Note: the PDK is modified. The flow below ran on ASAP7 with modified .lib files, in which the cells' delays, pin capacitances and power were randomly rescaled. The results are therefore not those of the original ASAP7. The other PDK files (.lef, .gds, wire RC) are unchanged.

File: src/rtl/sp_pkg.sv
// Shared core parameters and types for the single-ported memory arbiter.
package sp_pkg;

  localparam int ADDR_WIDTH          = 16;
  localparam int ILEN                = 32;
  localparam int ARB_TIMEOUT_DEFAULT = 255;

  typedef enum logic [1:0] {
    ARB_IDLE,
    ARB_BUSY_I,
    ARB_BUSY_D
  } arb_state_e;

endpackage

File: src/rtl/arb_timeout_counter.sv
// Saturating busy-cycle counter; expired_o flags that LIMIT cycles passed without acknowledge.
module arb_timeout_counter #(
  parameter int LIMIT = 255
) (
  input  logic clk_i,
  input  logic arst_i,
  input  logic clr_i,
  input  logic en_i,
  output logic expired_o
);

  localparam int W = $clog2(LIMIT + 1);
  localparam logic [W-1:0] LIMIT_C = LIMIT[W-1:0];

  logic [W-1:0] cnt_q, cnt_d;

  always_comb begin
    cnt_d = cnt_q;
    if (clr_i) begin
      cnt_d = '0;
    end else if (en_i && (cnt_q != LIMIT_C)) begin
      cnt_d = cnt_q + 1'b1;
    end
  end

  always_ff @(posedge clk_i or posedge arst_i) begin
    if (arst_i) begin
      cnt_q <= '0;
    end else begin
      cnt_q <= cnt_d;
    end
  end

  assign expired_o = (cnt_q == LIMIT_C);

endmodule

File: src/rtl/imem_dmem_arbiter.sv
// Round-robin arbiter sharing one single-ported memory between fetch (I) and load/store (D).
// state      | meaning
// ARB_IDLE   | no transaction outstanding; grant on next edge
// ARB_BUSY_I | fetch owns the memory until ack or timeout
// ARB_BUSY_D | load/store owns the memory until ack or timeout
module imem_dmem_arbiter
  import sp_pkg::*;
#(
  parameter int BUS_WIDTH      = 32,
  parameter int TIMEOUT_CYCLES = ARB_TIMEOUT_DEFAULT
) (
  input  logic                  clk_i,
  input  logic                  arst_i,
  input  logic                  i_req_i,
  input  logic [ADDR_WIDTH-1:0] i_addr_i,
  output logic [ILEN-1:0]       i_rdata_o,
  output logic                  i_ack_o,
  output logic                  i_err_o,
  input  logic                  d_req_i,
  input  logic                  d_we_i,
  input  logic [ADDR_WIDTH-1:0] d_addr_i,
  input  logic [BUS_WIDTH-1:0]  d_wdata_i,
  output logic [BUS_WIDTH-1:0]  d_rdata_o,
  output logic                  d_ack_o,
  output logic                  d_err_o,
  output logic                  mem_req_o,
  output logic                  mem_we_o,
  output logic [ADDR_WIDTH-1:0] mem_addr_o,
  output logic [BUS_WIDTH-1:0]  mem_wdata_o,
  input  logic [BUS_WIDTH-1:0]  mem_rdata_i,
  input  logic                  mem_ack_i
);

  arb_state_e            state_q, state_d;
  logic                  last_grant_q, last_grant_d;  // 1 = D port won last
  logic [ADDR_WIDTH-1:0] addr_q, addr_d;
  logic                  we_q, we_d;
  logic [BUS_WIDTH-1:0]  wdata_q, wdata_d;

  logic grant_i, grant_d, busy, expired;

  assign grant_i = i_req_i && (!d_req_i || last_grant_q);
  assign grant_d = d_req_i && (!i_req_i || !last_grant_q);
  assign busy    = (state_q != ARB_IDLE);

  always_comb begin
    state_d      = state_q;
    last_grant_d = last_grant_q;
    addr_d       = addr_q;
    we_d         = we_q;
    wdata_d      = wdata_q;
    unique case (state_q)
      ARB_IDLE: begin
        if (grant_i) begin
          state_d      = ARB_BUSY_I;
          last_grant_d = 1'b0;
          addr_d       = i_addr_i;
          we_d         = 1'b0;
        end else if (grant_d) begin
          state_d      = ARB_BUSY_D;
          last_grant_d = 1'b1;
          addr_d       = d_addr_i;
          we_d         = d_we_i;
          wdata_d      = d_wdata_i;
        end
      end
      ARB_BUSY_I, ARB_BUSY_D: begin
        if (mem_ack_i || expired) begin
          state_d = ARB_IDLE;
        end
      end
      default: state_d = ARB_IDLE;
    endcase
  end

  always_ff @(posedge clk_i or posedge arst_i) begin
    if (arst_i) begin
      state_q      <= ARB_IDLE;
      last_grant_q <= 1'b1;
      addr_q       <= '0;
      we_q         <= 1'b0;
      wdata_q      <= '0;
    end else begin
      state_q      <= state_d;
      last_grant_q <= last_grant_d;
      addr_q       <= addr_d;
      we_q         <= we_d;
      wdata_q      <= wdata_d;
    end
  end

  // Counter is held clear while idle, so each transaction starts from zero.
  arb_timeout_counter #(
    .LIMIT (TIMEOUT_CYCLES)
  ) u_timeout (
    .clk_i     (clk_i),
    .arst_i    (arst_i),
    .clr_i     (!busy),
    .en_i      (busy && !mem_ack_i),
    .expired_o (expired)
  );

  assign mem_req_o   = busy;
  assign mem_we_o    = we_q && (state_q == ARB_BUSY_D);
  assign mem_addr_o  = addr_q;
  assign mem_wdata_o = wdata_q;

  assign i_ack_o   = (state_q == ARB_BUSY_I) && mem_ack_i;
  assign d_ack_o   = (state_q == ARB_BUSY_D) && mem_ack_i;
  assign i_err_o   = (state_q == ARB_BUSY_I) && expired && !mem_ack_i;
  assign d_err_o   = (state_q == ARB_BUSY_D) && expired && !mem_ack_i;
  assign i_rdata_o = i_ack_o ? mem_rdata_i[ILEN-1:0] : '0;
  assign d_rdata_o = d_ack_o ? mem_rdata_i : '0;

endmodule

File: config.mk
export PLATFORM = asap7
export DESIGN_NAME = imem_dmem_arbiter
export DESIGN_NICKNAME = d
export VERILOG_FILES = /design/src/rtl/sp_pkg.sv /design/src/rtl/arb_timeout_counter.sv /design/src/rtl/imem_dmem_arbiter.sv
export SDC_FILE = /design/constraint.sdc
export NUM_CORES = 1
export LEC_CHECK = 0
export ABC_CLOCK_PERIOD_IN_PS = 465
export BC_NLDM_LIB_FILES = /design/modified/asap7sc7p5t_AO_RVT_FF_nldm_211120.lib /design/modified/asap7sc7p5t_INVBUF_RVT_FF_nldm_220122.lib /design/modified/asap7sc7p5t_OA_RVT_FF_nldm_211120.lib /design/modified/asap7sc7p5t_SIMPLE_RVT_FF_nldm_211120.lib /design/modified/asap7sc7p5t_SEQ_RVT_FF_nldm_220123.lib
export BUFFER_PORTS_ARGS = -buffer_cell BUFx2_ASAP7_75t_R
export CAP_MARGIN = 20
export CORE_AREA = 1 1 9.7 16.2
export CORNER = BC
export DETAILED_ROUTE_END_ITERATION = 16
export DIE_AREA = 0 0 10.7 17.2
export PLACE_DENSITY = 0.68
export SLEW_MARGIN = 10
export SYNTH_ARGS = -nofsm -noshare
export SYNTH_HDL_FRONTEND = slang
export SYNTH_SLANG_ARGS = --single-unit
File: constraint.sdc
# times in ps, capacitances in fF
create_clock -name clk_i -period 465 [get_ports clk_i]
set_clock_uncertainty 20 [all_clocks]
set_input_delay 23.25 -clock clk_i [delete_from_list [all_inputs] [get_ports clk_i]]
set_output_delay 23.25 -clock clk_i [all_outputs]
set_load 1 [all_outputs]
File: asap7_excerpts/config.mk
# Excerpt of asap7/config.mk
# A value set with ?= is a default, which the design's own settings replace.
export DONT_USE_CELLS          = *x1p*_ASAP7* *xp*_ASAP7*
export DONT_USE_CELLS          += SDF* ICG*
export MIN_ROUTING_LAYER       ?= M2
export MIN_CLK_ROUTING_LAYER   ?= M4
export MAX_ROUTING_LAYER       ?= M7
File: asap7_excerpts/tech.lef
# Excerpt of asap7/lef/asap7_tech_1x_201209.lef
LAYER M1
  TYPE ROUTING ;
  DIRECTION VERTICAL ;
  PITCH 0.036 ;
  WIDTH 0.018 ;
END M1
LAYER M2
  TYPE ROUTING ;
  DIRECTION HORIZONTAL ;
  WIDTH 0.018 ;
  PITCH 0.045 0.036 ;
END M2
LAYER M3
  TYPE ROUTING ;
  DIRECTION VERTICAL ;
  PITCH 0.036 ;
  WIDTH 0.018 ;
END M3
LAYER M4
  TYPE ROUTING ;
  DIRECTION HORIZONTAL ;
  PITCH 0.048 ;
  WIDTH 0.024 ;
END M4
LAYER M5
  TYPE ROUTING ;
  DIRECTION VERTICAL ;
  PITCH 0.048 ;
  WIDTH 0.024 ;
END M5
LAYER M6
  TYPE ROUTING ;
  DIRECTION HORIZONTAL ;
  PITCH 0.064 ;
  WIDTH 0.032 ;
END M6
LAYER M7
  TYPE ROUTING ;
  DIRECTION VERTICAL ;
  PITCH 0.064 ;
  WIDTH 0.032 ;
  TYPE ROUTING ;
  DIRECTION VERTICAL ;
END M7
# Excerpt of asap7/lef/asap7sc7p5t_28_R_1x_220121a.lef
SITE asap7sc7p5t
  CLASS CORE ;
  SIZE 0.054 BY 0.270 ;
END asap7sc7p5t
File: asap7_excerpts/setRC.tcl
# Excerpt of asap7/setRC.tcl
# kohm/um and fF/um, for estimates until the routed wires are extracted.
set_layer_rc -layer M2 -resistance 4.62311E-02 -capacitance 1.84542E-01
set_layer_rc -layer M3 -resistance 3.63251E-02 -capacitance 1.53955E-01
set_layer_rc -layer M4 -resistance 2.03083E-02 -capacitance 1.89434E-01
set_layer_rc -layer M5 -resistance 1.93005E-02 -capacitance 1.71593E-01
set_layer_rc -layer M6 -resistance 1.18619E-02 -capacitance 1.76146E-01
set_layer_rc -layer M7 -resistance 1.25311E-02 -capacitance 1.47030E-01
set_wire_rc -signal -resistance 3.23151E-02 -capacitance 1.73323E-01
set_wire_rc -clock -resistance 5.13971E-02 -capacitance 1.44549E-01
File: asap7_excerpts/modified/cells.lib
/* Modified .lib (not the original ASAP7 values) */
/* Excerpt of the modified library that the flow read. Cells: for some kinds of gate, the type with
   the most total area after synthesis of run 1. It also covers part of the worst setup path after
   synthesis of run 1. Some of that path's arcs have their delay table, with only the index points
   near the path's slews and loads. The other tables are samples, cut to their first index points.
   Units and nominal conditions, the same in each file, are given once. Everything else is left out.
   */
/* /design/modified/asap7sc7p5t_AO_RVT_FF_nldm_211120.lib (modified) */
library (asap7sc7p5t_AO_RVT_FF_nldm_211120) {
  delay_model : table_lookup;
  capacitive_load_unit (1,ff);
  leakage_power_unit : "1pW";
  time_unit : "1ps";
  voltage_unit : "1V";
  input_threshold_pct_fall : 50;
  input_threshold_pct_rise : 50;
  nom_voltage : 0.77;
  output_threshold_pct_fall : 50;
  output_threshold_pct_rise : 50;
  slew_lower_threshold_pct_fall : 10;
  slew_lower_threshold_pct_rise : 10;
  slew_upper_threshold_pct_fall : 90;
  slew_upper_threshold_pct_rise : 90;
  lu_table_template (delay_template_7x7_x1) {
    variable_1 : input_net_transition;
    variable_2 : total_output_net_capacitance;
  }
  cell (AO221x1_ASAP7_75t_R) {
    area : 0.1458;
    leakage_power () {
      value : 67.5417;
    }
    pin (Y) {
      direction : output;
      function : "(A1 * A2) + (B1 * B2) + (C)";
      timing () {
        related_pin : "A1";
        timing_sense : positive_unate;
        timing_type : combinational;
        cell_rise (delay_template_7x7_x1) {
          index_1 ("5, 10");
          index_2 ("0.72, 1.44, 2.88");
          values ( \
            "10.9425, 12.3467, 14.7599", \
            "11.6782, 13.0843, 15.5047" \
          );
        }
      }
    }
    pin (A1) {
      direction : input;
      capacitance : 0.561106;
    }
    pin (A2) {
      direction : input;
      capacitance : 0.524527;
    }
    pin (B1) {
      direction : input;
      capacitance : 0.610365;
    }
    pin (B2) {
      direction : input;
      capacitance : 0.575217;
    }
    pin (C) {
      direction : input;
      capacitance : 0.571821;
    }
  }
}
/* /design/modified/asap7sc7p5t_INVBUF_RVT_FF_nldm_220122.lib (modified) */
library (asap7sc7p5t_INVBUF_RVT_FF_nldm_211120) {
  lu_table_template (delay_template_7x7_x1) {
    variable_1 : input_net_transition;
    variable_2 : total_output_net_capacitance;
  }
  cell (BUFx2_ASAP7_75t_R) {
    area : 0.0729;
    leakage_power () {
      value : 67.8433;
    }
    pin (Y) {
      direction : output;
      function : "A";
      timing () {
        related_pin : "A";
        timing_sense : positive_unate;
        timing_type : combinational;
        cell_rise (delay_template_7x7_x1) {
          index_1 ("5, 10");
          index_2 ("1.44, 2.88, 5.76");
          values ( \
            "7.31481, 8.63311, 10.9707", \
            "8.19375, 9.50868, 11.8477" \
          );
        }
      }
    }
    pin (A) {
      direction : input;
      capacitance : 0.611665;
    }
  }
  cell (INVx1_ASAP7_75t_R) {
    area : 0.04374;
    leakage_power () {
      value : 37.1825;
    }
    pin (Y) {
      direction : output;
      function : "!A";
    }
    pin (A) {
      direction : input;
      capacitance : 1.03241;
    }
  }
  cell (INVx2_ASAP7_75t_R) {
    area : 0.05832;
    pin (Y) {
      direction : output;
      function : "!A";
      timing () {
        related_pin : "A";
        timing_sense : negative_unate;
        timing_type : combinational;
        cell_rise (delay_template_7x7_x1) {
          index_1 ("10, 20");
          index_2 ("1.44, 2.88");
          values ( \
            "5.58693, 7.59105", \
            "7.35047, 10.024" \
          );
        }
      }
    }
    pin (A) {
      direction : input;
      capacitance : 1.99388;
    }
  }
}
/* /design/modified/asap7sc7p5t_OA_RVT_FF_nldm_211120.lib (modified) */
library (asap7sc7p5t_OA_RVT_FF_nldm_211120) {
  lu_table_template (delay_template_7x7_x1) {
    variable_1 : input_net_transition;
    variable_2 : total_output_net_capacitance;
  }
  power_lut_template (power_template_7x7_x1) {
    variable_1 : input_transition_time;
    variable_2 : total_output_net_capacitance;
  }
  cell (OA21x2_ASAP7_75t_R) {
    area : 0.10206;
    leakage_power () {
      value : 104.186;
    }
    pin (Y) {
      direction : output;
      function : "(A1 * B) + (A2 * B)";
      timing () {
        related_pin : "A1";
        timing_sense : positive_unate;
        timing_type : combinational;
        cell_rise (delay_template_7x7_x1) {
          index_1 ("5, 10, 20");
          index_2 ("1.44, 2.88, 5.76");
          values ( \
            "10.4149, 12.1, 14.9864", \
            "11.388, 13.0735, 15.9577", \
            "13.2539, 14.922, 17.8003" \
          );
        }
      }
      internal_power () {
        related_pin : "B";
        when : "(!A1 * A2)";
        rise_power (power_template_7x7_x1) {
          index_1 ("5, 10, 20");
          index_2 ("1.44, 2.88, 5.76");
          values ( \
            "0.373659, 0.390951, 0.41022", \
            "0.363505, 0.37965, 0.399944", \
            "0.355321, 0.366874, 0.37399" \
          );
        }
      }
    }
    pin (A1) {
      direction : input;
      capacitance : 0.667826;
    }
    pin (A2) {
      direction : input;
      capacitance : 0.700369;
    }
    pin (B) {
      direction : input;
      capacitance : 0.687227;
    }
  }
}
/* /design/modified/asap7sc7p5t_SIMPLE_RVT_FF_nldm_211120.lib (modified) */
library (asap7sc7p5t_SIMPLE_RVT_FF_nldm_250407) {
  lu_table_template (delay_template_7x7) {
    variable_1 : input_net_transition;
    variable_2 : total_output_net_capacitance;
  }
  power_lut_template (power_template_7x7) {
    variable_1 : input_transition_time;
    variable_2 : total_output_net_capacitance;
  }
  cell (AND2x2_ASAP7_75t_R) {
    area : 0.08748;
    cell_leakage_power : 106.926;
    leakage_power () {
      value : 106.926;
    }
    pin (Y) {
      direction : output;
      function : "(A * B)";
      timing () {
        related_pin : "A";
        timing_sense : positive_unate;
        timing_type : combinational;
        cell_rise (delay_template_7x7) {
          index_1 ("5, 10");
          index_2 ("1.44, 2.88, 5.76");
          values ( \
            "14.8064, 17.3417, 21.7151", \
            "15.7947, 18.3276, 22.6952" \
          );
        }
      }
      internal_power () {
        related_pin : "B";
        rise_power (power_template_7x7) {
          index_1 ("5, 10");
          index_2 ("1.44, 2.88, 5.76");
          values ( \
            "0.744941, 0.769818, 0.793762", \
            "0.733677, 0.755421, 0.781788" \
          );
        }
      }
    }
    pin (A) {
      direction : input;
      capacitance : 0.859601;
    }
    pin (B) {
      direction : input;
      capacitance : 0.877057;
    }
  }
  cell (NAND2x1_ASAP7_75t_R) {
    area : 0.08748;
    cell_leakage_power : 81.0553;
    leakage_power () {
      value : 81.0553;
    }
    pin (Y) {
      direction : output;
      function : "(!A) + (!B)";
      timing () {
        related_pin : "A";
        timing_sense : negative_unate;
        timing_type : combinational;
        cell_rise (delay_template_7x7) {
          index_1 ("5, 10");
          index_2 ("0.72, 1.44");
          values ( \
            "5.42846, 6.83004", \
            "6.57579, 7.98574" \
          );
        }
      }
    }
    pin (A) {
      direction : input;
      capacitance : 1.20846;
    }
    pin (B) {
      direction : input;
      capacitance : 1.21022;
    }
  }
  cell (NOR2x1_ASAP7_75t_R) {
    area : 0.08748;
    cell_leakage_power : 28.4412;
    leakage_power () {
      value : 28.4412;
    }
    pin (Y) {
      direction : output;
      function : "(!A * !B)";
      timing () {
        related_pin : "A";
        timing_sense : negative_unate;
        timing_type : combinational;
        cell_rise (delay_template_7x7) {
          index_1 ("5, 10");
          index_2 ("0.72, 1.44, 2.88");
          values ( \
            "5.90341, 7.54702, 10.7617", \
            "6.96379, 8.65986, 11.8906" \
          );
        }
      }
    }
    pin (A) {
      direction : input;
      capacitance : 1.12212;
    }
    pin (B) {
      direction : input;
      capacitance : 1.13732;
    }
  }
  cell (OR2x2_ASAP7_75t_R) {
    area : 0.08748;
    cell_leakage_power : 61.9434;
    leakage_power () {
      value : 61.9434;
    }
    pin (Y) {
      direction : output;
      function : "(A) + (B)";
    }
    pin (A) {
      direction : input;
      capacitance : 0.574119;
    }
    pin (B) {
      direction : input;
      capacitance : 0.572042;
    }
  }
  cell (OR4x2_ASAP7_75t_R) {
    area : 0.11664;
    pin (Y) {
      direction : output;
      function : "(A) + (B) + (C) + (D)";
      timing () {
        related_pin : "A";
        timing_sense : positive_unate;
        timing_type : combinational;
        cell_fall (delay_template_7x7) {
          index_1 ("10, 20, 40");
          index_2 ("1.44, 2.88, 5.76, 11.52");
          values ( \
            "26.3414, 29.3237, 34.0956, 41.9145", \
            "28.7146, 31.6884, 36.464, 44.2753", \
            "33.8348, 36.8146, 41.5551, 49.3729" \
          );
        }
      }
      timing () {
        related_pin : "D";
        timing_sense : positive_unate;
        timing_type : combinational;
        cell_fall (delay_template_7x7) {
          index_1 ("10, 20");
          index_2 ("1.44, 2.88, 5.76, 11.52");
          values ( \
            "29.4945, 32.4772, 37.2458, 45.0597", \
            "30.829, 33.8102, 38.5822, 46.402" \
          );
        }
      }
    }
    pin (A) {
      direction : input;
      capacitance : 0.656953;
    }
    pin (B) {
      direction : input;
      capacitance : 0.61397;
    }
    pin (C) {
      direction : input;
      capacitance : 0.611683;
    }
    pin (D) {
      direction : input;
      capacitance : 0.629715;
    }
  }
  cell (OR5x1_ASAP7_75t_R) {
    area : 0.11664;
    pin (Y) {
      direction : output;
      function : "(A) + (B) + (C) + (D) + (E)";
      timing () {
        related_pin : "E";
        timing_sense : positive_unate;
        timing_type : combinational;
        cell_fall (delay_template_7x7) {
          index_1 ("10, 20");
          index_2 ("0.72, 1.44, 2.88");
          values ( \
            "29.4329, 32.3151, 37.013", \
            "30.7565, 33.6409, 38.3322" \
          );
        }
      }
    }
    pin (A) {
      direction : input;
      capacitance : 0.56734;
    }
    pin (B) {
      direction : input;
      capacitance : 0.522478;
    }
    pin (C) {
      direction : input;
      capacitance : 0.520474;
    }
    pin (D) {
      direction : input;
      capacitance : 0.52088;
    }
    pin (E) {
      direction : input;
      capacitance : 0.561649;
    }
  }
  cell (TIEHIx1_ASAP7_75t_R) {
    area : 0.04374;
    cell_leakage_power : 0.475665;
    leakage_power () {
      value : 0.475665;
    }
    pin (H) {
      direction : output;
      function : "1";
    }
  }
}
/* /design/modified/asap7sc7p5t_SEQ_RVT_FF_nldm_220123.lib (modified) */
library (asap7sc7p5t_SEQ_RVT_FF_nldm_220123) {
  lu_table_template (delay_template_7x7) {
    variable_1 : input_net_transition;
    variable_2 : total_output_net_capacitance;
  }
  power_lut_template (passive_power_template_7x1) {
    variable_1 : input_transition_time;
  }
  cell (DFFASRHQNx1_ASAP7_75t_R) {
    area : 0.37908;
    leakage_power () {
      value : 129.656;
    }
    pin (QN) {
      direction : output;
      function : "IQN";
      timing () {
        related_pin : "CLK";
        timing_sense : non_unate;
        timing_type : rising_edge;
        cell_fall (delay_template_7x7) {
          index_1 ("5, 10, 20");
          index_2 ("1.44, 2.88, 5.76, 11.52");
          values ( \
            "27.4997, 31.7945, 38.3451, 48.9095", \
            "28.545, 32.8403, 39.3889, 49.9529", \
            "30.4463, 34.7474, 41.2964, 51.8585" \
          );
        }
      }
    }
    pin (CLK) {
      direction : input;
      capacitance : 0.754728;
      internal_power () {
        when : "(!D * !RESETN * !SETN * !QN)";
        rise_power (passive_power_template_7x1) {
          index_1 ("5, 10, 20");
          values ( \
            "0.331155, 0.326363, 0.321722" \
          );
        }
      }
    }
    pin (D) {
      direction : input;
      capacitance : 0.935144;
    }
    pin (RESETN) {
      direction : input;
      capacitance : 1.20436;
    }
    pin (SETN) {
      direction : input;
      capacitance : 1.74669;
    }
    ff (IQN,IQNN) {
      clear : "!SETN";
      clocked_on : "CLK";
      next_state : "!D";
      preset : "!RESETN";
    }
  }
}
The following results are with the modified .lib, not the original.
# Word-level counts from Yosys, hierarchy flattened
# Cells that the tools add are included.
# word_totals
reg_bits	60
input_bits	102
output_inout_bits	118
wordCells	54
# classes
n_addsub	1
eq_ne	7
n_mux	14
n_bitwise	1
n_reduce_logical	25
# ops
cell	n
$mux 32	2
$mux 16	2
$mux 8	2
$logic_and 1x1->1	11
$add 8x1->8 const B	1
$eq 8x8->1 const B	1
$ne 8x8->1 const B	1
$mux 2	3
$logic_not 1->1	4
$mux 1	4
$pmux 2 s2	1
$reduce_and 2->1	2
$reduce_bool 2->1	2
$logic_or 1x1->1	3
$ne 3x3->1 const B	1
$reduce_and 3->1	1
$eq 2x1->1 const B	1
$eq 2x2->1 const B	1
$logic_not 2->1	1
$ne 2x1->1 const B	1
$ne 2x2->1 const B	1
$reduce_or 2->1	1
$not 1->1	1

# Logic depth before layout (Yosys ltp)
# Gate-level depths: netlist of run 1.
# logic_depth
ltp_word	6
depth_mapped	6
ltp_nobuf	4

# Cells and area by module
# From an unflattened synthesis of run 1, not the netlist that was laid out.
# hier_totals
hier_cells	338
hier_area_um2	47.677
# by_module_without_submodules
module	instances	cells_per_inst	area_each_um2	seq_area_each_um2
imem_dmem_arbiter	1	291	40.562	19.712
arb_timeout_counter	1	47	7.115	3.033

# Worst setup path after synthesis of run 1
# No wires, ideal clock.
# synth_path
path_type	register -> output
startpoint	register u_timeout.cnt_q[0]
endpoint	output d_err_o
t_arrival_ps	148.8
required_ps	421.8
setup_slack_ps	273.0
path_stages_with_launch	5
n_path_buf	0
cell_sequence	DFFASRHQNx1 OR4x2 OR4x2 OR5x1 INVx2
# synth_between
elab_chain_cells	3
# synth_rtl
item	line	text
start, declared	arb_timeout_counter.sv:15	logic [W-1:0] cnt_q, cnt_d;
start signal, assigned	arb_timeout_counter.sv:30	cnt_q <= cnt_d;
$eq 8x8->1	arb_timeout_counter.sv:34	assign expired_o = (cnt_q == LIMIT_C);
$logic_and 1x1->1 (2 in a row)	imem_dmem_arbiter.sv:111	assign d_err_o = (state_q == ARB_BUSY_D) && expired && !mem_ack_i;
end, declared	imem_dmem_arbiter.sv:25	output logic d_err_o,
# Every way passes these cells.

# Worst setup path after layout of run 1
# layout_path
startpoint	register state_q[0]
endpoint	output i_rdata_o[25]
# layout_between
elab_chain_cells	3
# layout_rtl
item	line	text
start, declared	imem_dmem_arbiter.sv:34	arb_state_e state_q, state_d;
start signal, assigned	imem_dmem_arbiter.sv:84	state_q <= state_d;
$eq 2x1->1	imem_dmem_arbiter.sv:108	assign i_ack_o = (state_q == ARB_BUSY_I) && mem_ack_i;
$logic_and 1x1->1	imem_dmem_arbiter.sv:108	
$mux 32	imem_dmem_arbiter.sv:112	assign i_rdata_o = i_ack_o ? mem_rdata_i[ILEN-1:0] : '0;
end, declared	imem_dmem_arbiter.sv:16	output logic [ILEN-1:0] i_rdata_o,
# Every way passes these cells.

# Cells and area after synthesis of run 1, for the excerpt's cell types
# synth_cells_by_type
cell	n	total_area_um2
DFFASRHQNx1	60	22.745
AND2x2	66	5.774
OA21x2	34	3.470
OR2x2	32	2.799
INVx1	58	2.537
AO221x1	16	2.333
NOR2x1	19	1.662
BUFx2	20	1.458
NAND2x1	6	0.525
OR4x2	2	0.233
OR5x1	2	0.233
INVx2	2	0.117
TIEHIx1	1	0.044
other types (9)	27	2.887
all cells	345	46.816

# Slew, load and delay along the worst setup path after synthesis of run 1
# No wires, ideal clock.
# synth_path_start
path_type	register -> output
launch_clock_arrival_ps	0.0
# synth_arcs
cell	pins	edges	input_slew_ps	fanout	load_fF	arc_delay_ps
DFFASRHQNx1	CLK to QN	rise to fall	0.0	6	4.98	35.5
OR4x2	A to Y	fall to fall	25.0	6	4.96	36.4
OR4x2	D to Y	fall to fall	19.4	5	4.08	35.7
OR5x1	E to Y	fall to fall	17.3	1	1.99	35.1
INVx2	A to Y	fall to rise	16.6	1	1.00	6.0
# synth_capture
t_arrival_ps	148.8
required_ps	421.8
setup_slack_ps	273.0

The following results are with the modified .lib, not the original.
==> flow_summary.ini, run 1 <==
[floorplan]
fp.dieW_um = 10.7
die_height_um = 17.2
core_area_um2 = 131
start_util = 0.358
ios = 220
rows = 56
dieArea_um2 = 184

[clocking]
cts_tree = done
cts_root_buf = BUFx4
cts_buffers = 9
worstSkewPairLatency_ps = 26
cts.sinks = 60
cts.clk_slew.worst_paths_ps = 11
clockBufferDepth = 2
cts_setup_buffers = 0
h-tree-depth = 3

[logic_synthesis]
synth_compound_area_frac = 0.160
synth_xor_area_frac = 0
synthCells = 345
yosys.area.top_type = DFFASRHQNx1
synth_top_area_frac = 0.486
synth_area_leaders = DFFASRHQNx1 (49%), AND2x2 (12%), OA21x2 (7.4%)
yosysUniqueCellTypes = 22
synth_warnings = 1
syn_avg_cell_area_um2 = 0.136
synthSimpleGateAreaFrac = 0.265
ys_seq_area_frac = 0.486
netlist_area_um2 = 46.8
synth_comb_area_leader = simple AND/OR/NAND/NOR gates
synthAdderAreaFrac = 0
ys_seq_elements = 60

[sta]
finalSetupTns_ps = 0
slew_headroom = 0.339
fin_crit_sh = 0.604
finalMaxSlewViolations = 0
final-setup-viol-count = 0
fmax_mhz = 3560
setup_slack_ps = 184
rsz0062_at_grt = false
hold_viol_final = 0
worst_pin_slew_ps = 212
fin_crit_ps = 281

[critical_path]
cpPeakStageDelay_ps = 99
r2r_cells = 5
worstPathRequired_ps = 422
r2r_start = state_q[0]$_DFFE_PP0P_
path_delay_family = simple AND/OR/NAND/NOR gates
crit_fanout = 33
path_class = reg -> out
cp_num_buf_inv = 2
crit_slowest_cell = AND3x1
cp_data_arrival_time_ps = 237
cp_cell_sequence = INVx1 -> AND3x1 -> AND2x2 -> BUFx2
r2r_slack_ps = 256
critPathLaunchType = register
reg2reg_to = mem_addr_o[15]$_DFFE_PP0P_
worstSetupEndpointType = primary output

[detailed_routing]
wl_m2_um = 431
avgRoutedWirePerCell_um = 1.62
wl_m4_um = 206
avgViaCountPerCell = 5.35
final_antenna_net_count = 0
num_vias = 4552
wl_m3_um = 668
wl_um = 1380
drc = 0
drt_pass1_iterations = 4
drtIter0Drc = 61

[final_layout]
antenna_cells = 0
layout_common_cells = BUFx2 (338), AND2x2 (66), DFFASRHQNx1 (60), TIEHIx1 (60), INVx1 (57)
final_layout_size_suffix_gt1_frac = 0.674
final_design_area_no_fill_um2 = 77.6
layout_commonest_cell = BUFx2
areaGrowthSynthToFinish_pct = 65.8
fillers = 693
finalNetCount = 837

[power_and_ir_drop]
p_seq_frac = 0.304
p_clk_frac = 0.127
p_sw_w = 0.000440
peakVddDrop_mv = 3.94
pwr_density_cell_nw_per_um2 = 16300
sw_frac_of_total = 0.349
pwr-share-comb = 0.569
power_w = 0.00126
p_leak_nw = 33.6
intPower_w = 0.000823

[global_route]
grt_util_all_layers = 0.0915
grt_pass1_vias = 4728
grt_max_degree = 35
grt_pass1_wl_um = 2180
overflow = 0

[placed_design]
dpl_cell_area_um2 = 67.5
pre_cts_ws_ps = 217
port_buffers = 219
hpwl_um = 1000
gp_congestion = 0.538

[worst_hold_path]
holdPathStages = 4
hp-start = mem_ack_i
min_path_type = in -> reg
hold_end = u_timeout.cnt_q[4]$_DFFE_PP0P_

[job]
cap_violations = 0

[status]
status = finished clean
[logic make-up (layout without fill, tap and decap cells)]
| group | Yosys count | after routing |
|---|---|---|
| simple gates | 140 | 140 |
| buf+inv | 80 | 415 |
| compound gates | 64 | 64 |
| flops | 60 | 60 |
| other cells | 1 | 60 |
[worst max-delay path by stage]
| stage | from | to | slack [ps] | depth (start not counted) |
|---|---|---|---|---|
| finish | state_q[0]$_DFFE_PP0P_ | i_rdata_o[25] | 184 | 4 |
| global route | state_q[0]$_DFFE_PP0P_ | i_rdata_o[28] | 178 | 4 |
| CTS | state_q[0]$_DFFE_PP0P_ | i_rdata_o[28] | 189 | 4 |
| detailed placement | state_q[1]$_DFFE_PP0P_ | d_rdata_o[29] | 217 | 4 |
| global placement | state_q[0]$_DFFE_PP0P_ | i_rdata_o[27] | 220 | 4 |
| floorplan | arst_i | last_grant_q$_DFFE_PP1P_ | 224 | 1 |
[cell usage after synthesis (all sizes together)]
cell	n
OR2	32
OA211	4
AO211	1
AO32	1
AND2	66
AND3	6
NOR2	19
NAND2	6
OR5	2
AO221	16
OR3	6
AO21	2
INV	60
OAI21	6
OA21	34
TIEHI	1
BUF	20
DFFASRHQN	60
OR4	3
[stage by stage]
step                      utilization  cells  hold WS [ps]
after detailed placement        0.517    717          6.95
after global placement          0.515    716          6.73
after floorplan                     -    404          3.95
final                           0.594    851          1.66
after global routing            0.594    851         0.511
after CTS                       0.594    851          1.43
[flip-flops by register name, indices dropped and copies added (netlist names)]
name / count
we_q: 1
mem_wdata_o: 32
state_q: 2
last_grant_q: 1
mem_addr_o: 16
u_timeout.cnt_q: 8
[layout make-up]
class | instances | area, um2 | area share
Clock buffer | 12 | 1.27 | 0.0163
Clock inverter | 3 | 0.175 | 0.00225
Inverter | 60 | 2.67 | 0.0344
Multi-Input combinational cell | 204 | 19.9 | 0.257
Sequential cell | 60 | 22.7 | 0.293
Tap cell | 112 | 3.27 | 0.0421
Tie cell | 60 | 2.62 | 0.0338
Timing Repair Buffer | 340 | 25.0 | 0.322
[layer usage]
layer  part of all wire  GRT usage
M2                 0.31      0.171
M3                 0.48      0.189
M4                 0.15     0.0528
M5                0.054     0.0368
M6                    0          0
M7                    0          0
[worst reg2reg max path: cells and delay by family (launching register included)]
kind	cells	stage delay (ps)
simple gates	2	89
flops	1	39
buf+inv	2	37
compound gates	1	21
[power by group through the flow]
stage,Sequential (W),Combinational (W),Clock [W]
floorplan,0.000381,0.000474,0
global placement,0.000385,0.000648,0
finish,0.000383,0.000719,0.000161
CTS,0.000383,0.000717,0.000162
detailed placement,0.000386,0.000653,0
global route,0.000388,0.000747,0.000168
[timing repair]
item                                   in CTS  in global routing
endpoints found under the hold margin      52                  0
gates resized for setup                     0                  0
hold buffers                              119                  0
Power figures use the tool's default switching activity.
==> run 2, diff against run 1 <==
- ABC_AREA: not set -> 1
- ABC_CLOCK_PERIOD_IN_PS: 465 -> 235
- CORE_AREA: 1 1 9.7 16.2 -> 1 1 10.1 17
- DIE_AREA: 0 0 10.7 17.2 -> 0 0 11.1 18
- PLACE_DENSITY: 0.68 -> 0.69
- clock period: 465 -> 235 ps (I/O delays scaled with it)
The following results are with the modified .lib, not the original.
==> flow_summary.ini, run 2 <==
[floorplan]
ios = 220
start_util = 0.364
rows = 58
core_area_um2 = 142
die_height_um = 18
fp.dieW_um = 11.1
dieArea_um2 = 200

[placed_design]
gp_congestion = 0.564
dpl_cell_area_um2 = 72.5
port_buffers = 219
hpwl_um = 1150
dp.cells = 805

[critical_path]
crit_fanout = 32
cpPeakStageDelay_ps = 35
cp_data_arrival_time_ps = 172
cp_cell_sequence = INVx1 -> OR2x2 -> NOR2x2 -> INVx3 -> NOR2x1 -> BUFx2
crit_slowest_cell = DFFASRHQNx1
critPathLaunchType = register
worstPathRequired_ps = 203
path_class = reg -> out
worstSetupEndpointType = primary output

[sta]
final-setup-viol-count = 0
finalMaxSlewViolations = 0
worst_pin_slew_ps = 102
finalSetupTns_ps = 0
fmax_mhz = 4910
fin_crit_ps = 204
finalHoldWorstSlack_ps = 1.17
slew_headroom = 0.681
rsz0062_at_grt = false
fin_crit_sh = 0.866
hold_viol_final = 0

[clocking]
cts_resized = 0
cts_buffers = 9
worstSkewPairLatency_ps = 26
clockBufferDepth = 2
cts.clk_slew.worst_paths_ps = 11
h-tree-depth = 3
cts_setup_buffers = 0
cts.sinks = 60
cts_tree = done
cts_hold_buf = 169
cts_root_buf = BUFx4

[final_layout]
final_design_area_no_fill_um2 = 95.0
layout_common_cells = BUFx2 (504), NOR2x1 (109), INVx1 (105)
antenna_cells = 0
fillers = 635
areaGrowthSynthToFinish_pct = 83.9
layout_commonest_cell = BUFx2
largest_reg_flops = 32
fin_cells = 1106
final_layout_size_suffix_gt1_frac = 0.557
finalNetCount = 1087

[detailed_routing]
drt_pass1_iterations = 4
avgViaCountPerCell = 5.38
avgRoutedWirePerCell_um = 1.73
drtIter0Drc = 95
num_vias = 5945
final_antenna_net_count = 0
drc = 0
wl_um = 1910

[global_route]
grt_pass1_wl_um = 2430
grt_max_degree = 33
overflow = 0
grt_pass1_vias = 5161
grt_util_all_layers = 0.0940

[logic_synthesis]
synthArstFlopShare = 1.00
synth_flop_cell = DFFASRHQNx1
yosysMostFrequentCell = NOR2x1
synthCells = 421
ys_seq_area_frac = 0.440
synth_warnings = 1
netlist_area_um2 = 51.6
yosysUniqueCellTypes = 26
yosys.area.top_type = DFFASRHQNx1
synth_area_leaders = DFFASRHQNx1 (44%), NOR2x1 (18%), AO21x1 (9.3%)
synth_top_area_frac = 0.440
syn_avg_cell_area_um2 = 0.123
ys_top_cells_by_count = NOR2x1 (109), INVx1 (106), DFFASRHQNx1 (60)
ys_seq_elements = 60

[status]
status = finished clean

[power_and_ir_drop]
power_w = 0.00296
pwr_density_cell_nw_per_um2 = 31200
peakVddDrop_mv = 8.55
p_leak_nw = 35.4

[worst_hold_path]
min_path_type = in -> async

[job]
cap_violations = 0
run 2: cells by family (layout without fill, tap and decap cells):
family,after synthesis,after routing,synth area share
simple gates,139,139,0.244
buf+inv,130,640,0.134
compound gates,91,91,0.182
flops,60,60,0.440
other cells,1,60,0.000847
run 2: final cells by class:
cell class	instances	area [um2]	share of cell area
Sequential cell	60	22.7	0.240
Clock buffer	12	1.39	0.0146
Tie cell	60	2.62	0.0276
Multi-Input combinational cell	230	22.0	0.231
Clock inverter	4	0.292	0.00307
Timing Repair Buffer	512	37.6	0.396
Inverter	112	5.02	0.0528
Tap cell	116	3.38	0.0356
run 2: per-layer routing:
layer  global-route usage  wire (um)  vias to the layer above
M1                      -          -                     2306
M2                  0.180        599                     3060
M3                  0.202        989                      504
M4                 0.0430        256                       71
M5                 0.0328         67                        4
M6                      0          0                        0
M7                      0          0                        -
run 2: metrics by stage:
step | utilization | worst slack [ps]
finish | 0.668 | 31.4
global route | 0.668 | 27.6
CTS | 0.609 | 34.4
detailed placement | 0.510 | 58.5
global placement | 0.510 | 60.9
floorplan | - | 5.37
run 2: critical path, delay by kind of cell, from the launching register on:
kind,cells,cell delay (ps)
AND/OR/NAND/NOR,3,44
buffers and inverters,3,56
flip-flops,1,35
run 2: final timing paths:
kind / end / cells past startpoint / from / slack (ps)
worst max register to register: mem_addr_o[3]$_DFFE_PP0P_ / 9 / state_q[0]$_DFFE_PP0P_ / 43
min in group clk_i: mem_addr_o[8]$_DFFE_PP0P_ / 7 / d_addr_i[8] / 2
max in group asynchronous: mem_wdata_o[2]$_DFFE_PP0P_ / 5 / arst_i / 146
worst min-delay path: mem_wdata_o[21]$_DFFE_PP0P_ / 4 / arst_i / 1
worst max-delay path: i_rdata_o[12] / 6 / state_q[1]$_DFFE_PP0P_ / 31
worst min register to register: u_timeout.cnt_q[7]$_DFFE_PP0P_ / 1 / u_timeout.cnt_q[7]$_DFFE_PP0P_ / 8
run 2: report_power, final:
group	switching [W]	internal, W	total (W)
Sequential	0.000162	0.000611	0.000773
Clock	0.000200	0.000165	0.000366
Combinational	0.000811	0.00101	0.00182
==> run 3, diff against run 2 <==
- ABC_CLOCK_PERIOD_IN_PS: 235 -> 220
- HOLD_SLACK_MARGIN: not set -> 2.0
- PLACE_DENSITY: 0.69 -> 0.67
- clock period: 235 -> 220 ps (I/O delays scaled with it)
The following results are with the modified .lib, not the original.
==> flow_summary.ini, run 3 (same netlist as run 2, synthesis figures left out) <==
[status]
status = finished clean

[detailed_routing]
num_vias = 6184
wl_um = 1980
drtIter0Drc = 95
avgRoutedWirePerCell_um = 1.75
final_antenna_net_count = 0
drc = 0
drt_pass1_iterations = 4
avgViaCountPerCell = 5.45

[floorplan]
dieArea_um2 = 200
start_util = 0.364
ios = 220
rows = 58
die_height_um = 18
core_area_um2 = 142
fp.dieW_um = 11.1

[final_layout]
final_layout_size_suffix_gt1_frac = 0.569
layout_common_cells = BUFx2 (534), NOR2x1 (109), INVx1 (105)
finalNetCount = 1115
antenna_cells = 0
layout_commonest_cell = BUFx2
final_util = 0.683
areaGrowthSynthToFinish_pct = 87.9
largest_reg_flops = 32

[power_and_ir_drop]
pwr_density_cell_nw_per_um2 = 32700
intPower_w = 0.00191
p_leak_nw = 36.4
p_seq_frac = 0.261
p_sw_w = 0.00126
peakVddDrop_mv = 8.45
sw_frac_of_total = 0.397
p_clk_frac = 0.123
pwr-share-comb = 0.617

[clocking]
worstSkewPairLatency_ps = 27
clockBufferDepth = 2
h-tree-depth = 3
cts.clk_slew.worst_paths_ps = 13
cts_buffers = 9
cts_tree = done
cts_setup_buffers = 0
cts_resized = 0
cts_root_buf = BUFx4
cts.sinks = 60

[critical_path]
critPathLaunchType = register
cp_data_arrival_time_ps = 166
cp_cell_sequence = INVx1 -> OR2x2 -> NOR2x2 -> INVx3 -> NOR2x1 -> BUFx2
cpPeakStageDelay_ps = 35
crit_fanout = 32
worstPathRequired_ps = 189
crit_slowest_cell = INVx3
path_class = reg -> out
cp_num_buf_inv = 3
worstSetupEndpointType = primary output
path_delay_family = buffers and inverters

[global_route]
overflow = 0
grt_max_degree = 57
grt_pass1_vias = 5192
grt_util_all_layers = 0.0943
grt_pass1_wl_um = 2430

[placed_design]
hpwl_um = 1120
port_buffers = 219
gp_congestion = 0.589

[sta]
fin_crit_ps = 197
slew_headroom = 0.732
finalMaxSlewViolations = 0
hold_viol_final = 0
rsz0062_at_grt = false
final-setup-viol-count = 0
fmax_mhz = 5070
finalSetupTns_ps = 0
worst_pin_slew_ps = 85.9
fin_crit_sh = 0.897

[job]
cap_violations = 0

[worst_hold_path]
min_path_type = in -> reg
[run 3: worst paths after layout]
kind                                           startpoint                        endpoint  slack, ps  cells after the start
max                                state_q[1]$_DFFE_PP0P_                    i_rdata_o[9]         23                      6
min                                           d_addr_i[8]       mem_addr_o[8]$_DFFE_PP0P_          2                      7
max reg2reg                        state_q[0]$_DFFE_PP0P_       mem_addr_o[5]$_DFFE_PP0P_         43                      8
min reg2reg                u_timeout.cnt_q[7]$_DFFE_PP0P_  u_timeout.cnt_q[7]$_DFFE_PP0P_          8                      1
max in group asynchronous                          arst_i        last_grant_q$_DFFE_PP1P_        151                      7
min in group asynchronous                          arst_i      mem_addr_o[13]$_DFFE_PP0P_          4                      7
[run 3: power groups by stage]
stage / Sequential [W] / Clock, W / Combinational (W)
CTS: 0.000811 / 0.000390 / 0.00173
global route: 0.000835 / 0.000400 / 0.00202
floorplan: 0.000802 / 0 / 0.00109
global placement: 0.000814 / 0 / 0.00142
finish: 0.000828 / 0.000389 / 0.00196
detailed placement: 0.000818 / 0 / 0.00143
[run 3: what timing repair did]
action	4_1_cts	5_1_grt
endpoints found under the setup margin	0	0
hold buffers	167	148
endpoints found under the hold margin	78	44
[run 3: per-layer routing]
| layer | global-route usage | vias up | wire length, um | part of all wire |
|---|---|---|---|---|
| M7 | 0 | - | 0 | 0 |
| M6 | 0 | 0 | 0 | 0 |
| M5 | 0.0275 | 0 | 79 | 0.040 |
| M4 | 0.0505 | 84 | 295 | 0.15 |
| M3 | 0.203 | 595 | 1010 | 0.51 |
| M2 | 0.178 | 3143 | 599 | 0.30 |
| M1 | - | 2362 | - | - |
[run 3: final cells by class]
cell class | count | area (um2)
Timing Repair Buffer | 540 | 39.6
Tie cell | 60 | 2.62
Inverter | 112 | 5.02
Sequential cell | 60 | 22.7
Multi-Input combinational cell | 230 | 22.0
Clock inverter | 4 | 0.292
Tap cell | 116 | 3.38
Fill cell | 633 | 45.0
Clock buffer | 12 | 1.39
[run 3: worst min-delay path, stage by stage]
cell and delay [ps]:
BUFx2 6, BUFx2 7, BUFx2 7, AO21x1 7, BUFx2 7, AO21x1 7
BUFx2 7
[run 3: through the flow]
step	instances	hold WS [ps]	instance area (um2)	power (W)	setup WS, ps
floorplan	480	-8.84	54.2	0.00189	80.6
finish	1134	2.33	97.0	0.00318	22.7
detailed placement	803	-2.14	72.4	0.00225	51.8
CTS	986	-16.1	86.2	0.00293	22.4
global route	1134	2.23	97.0	0.00326	15.2
global placement	803	-2.48	72.4	0.00223	54.4
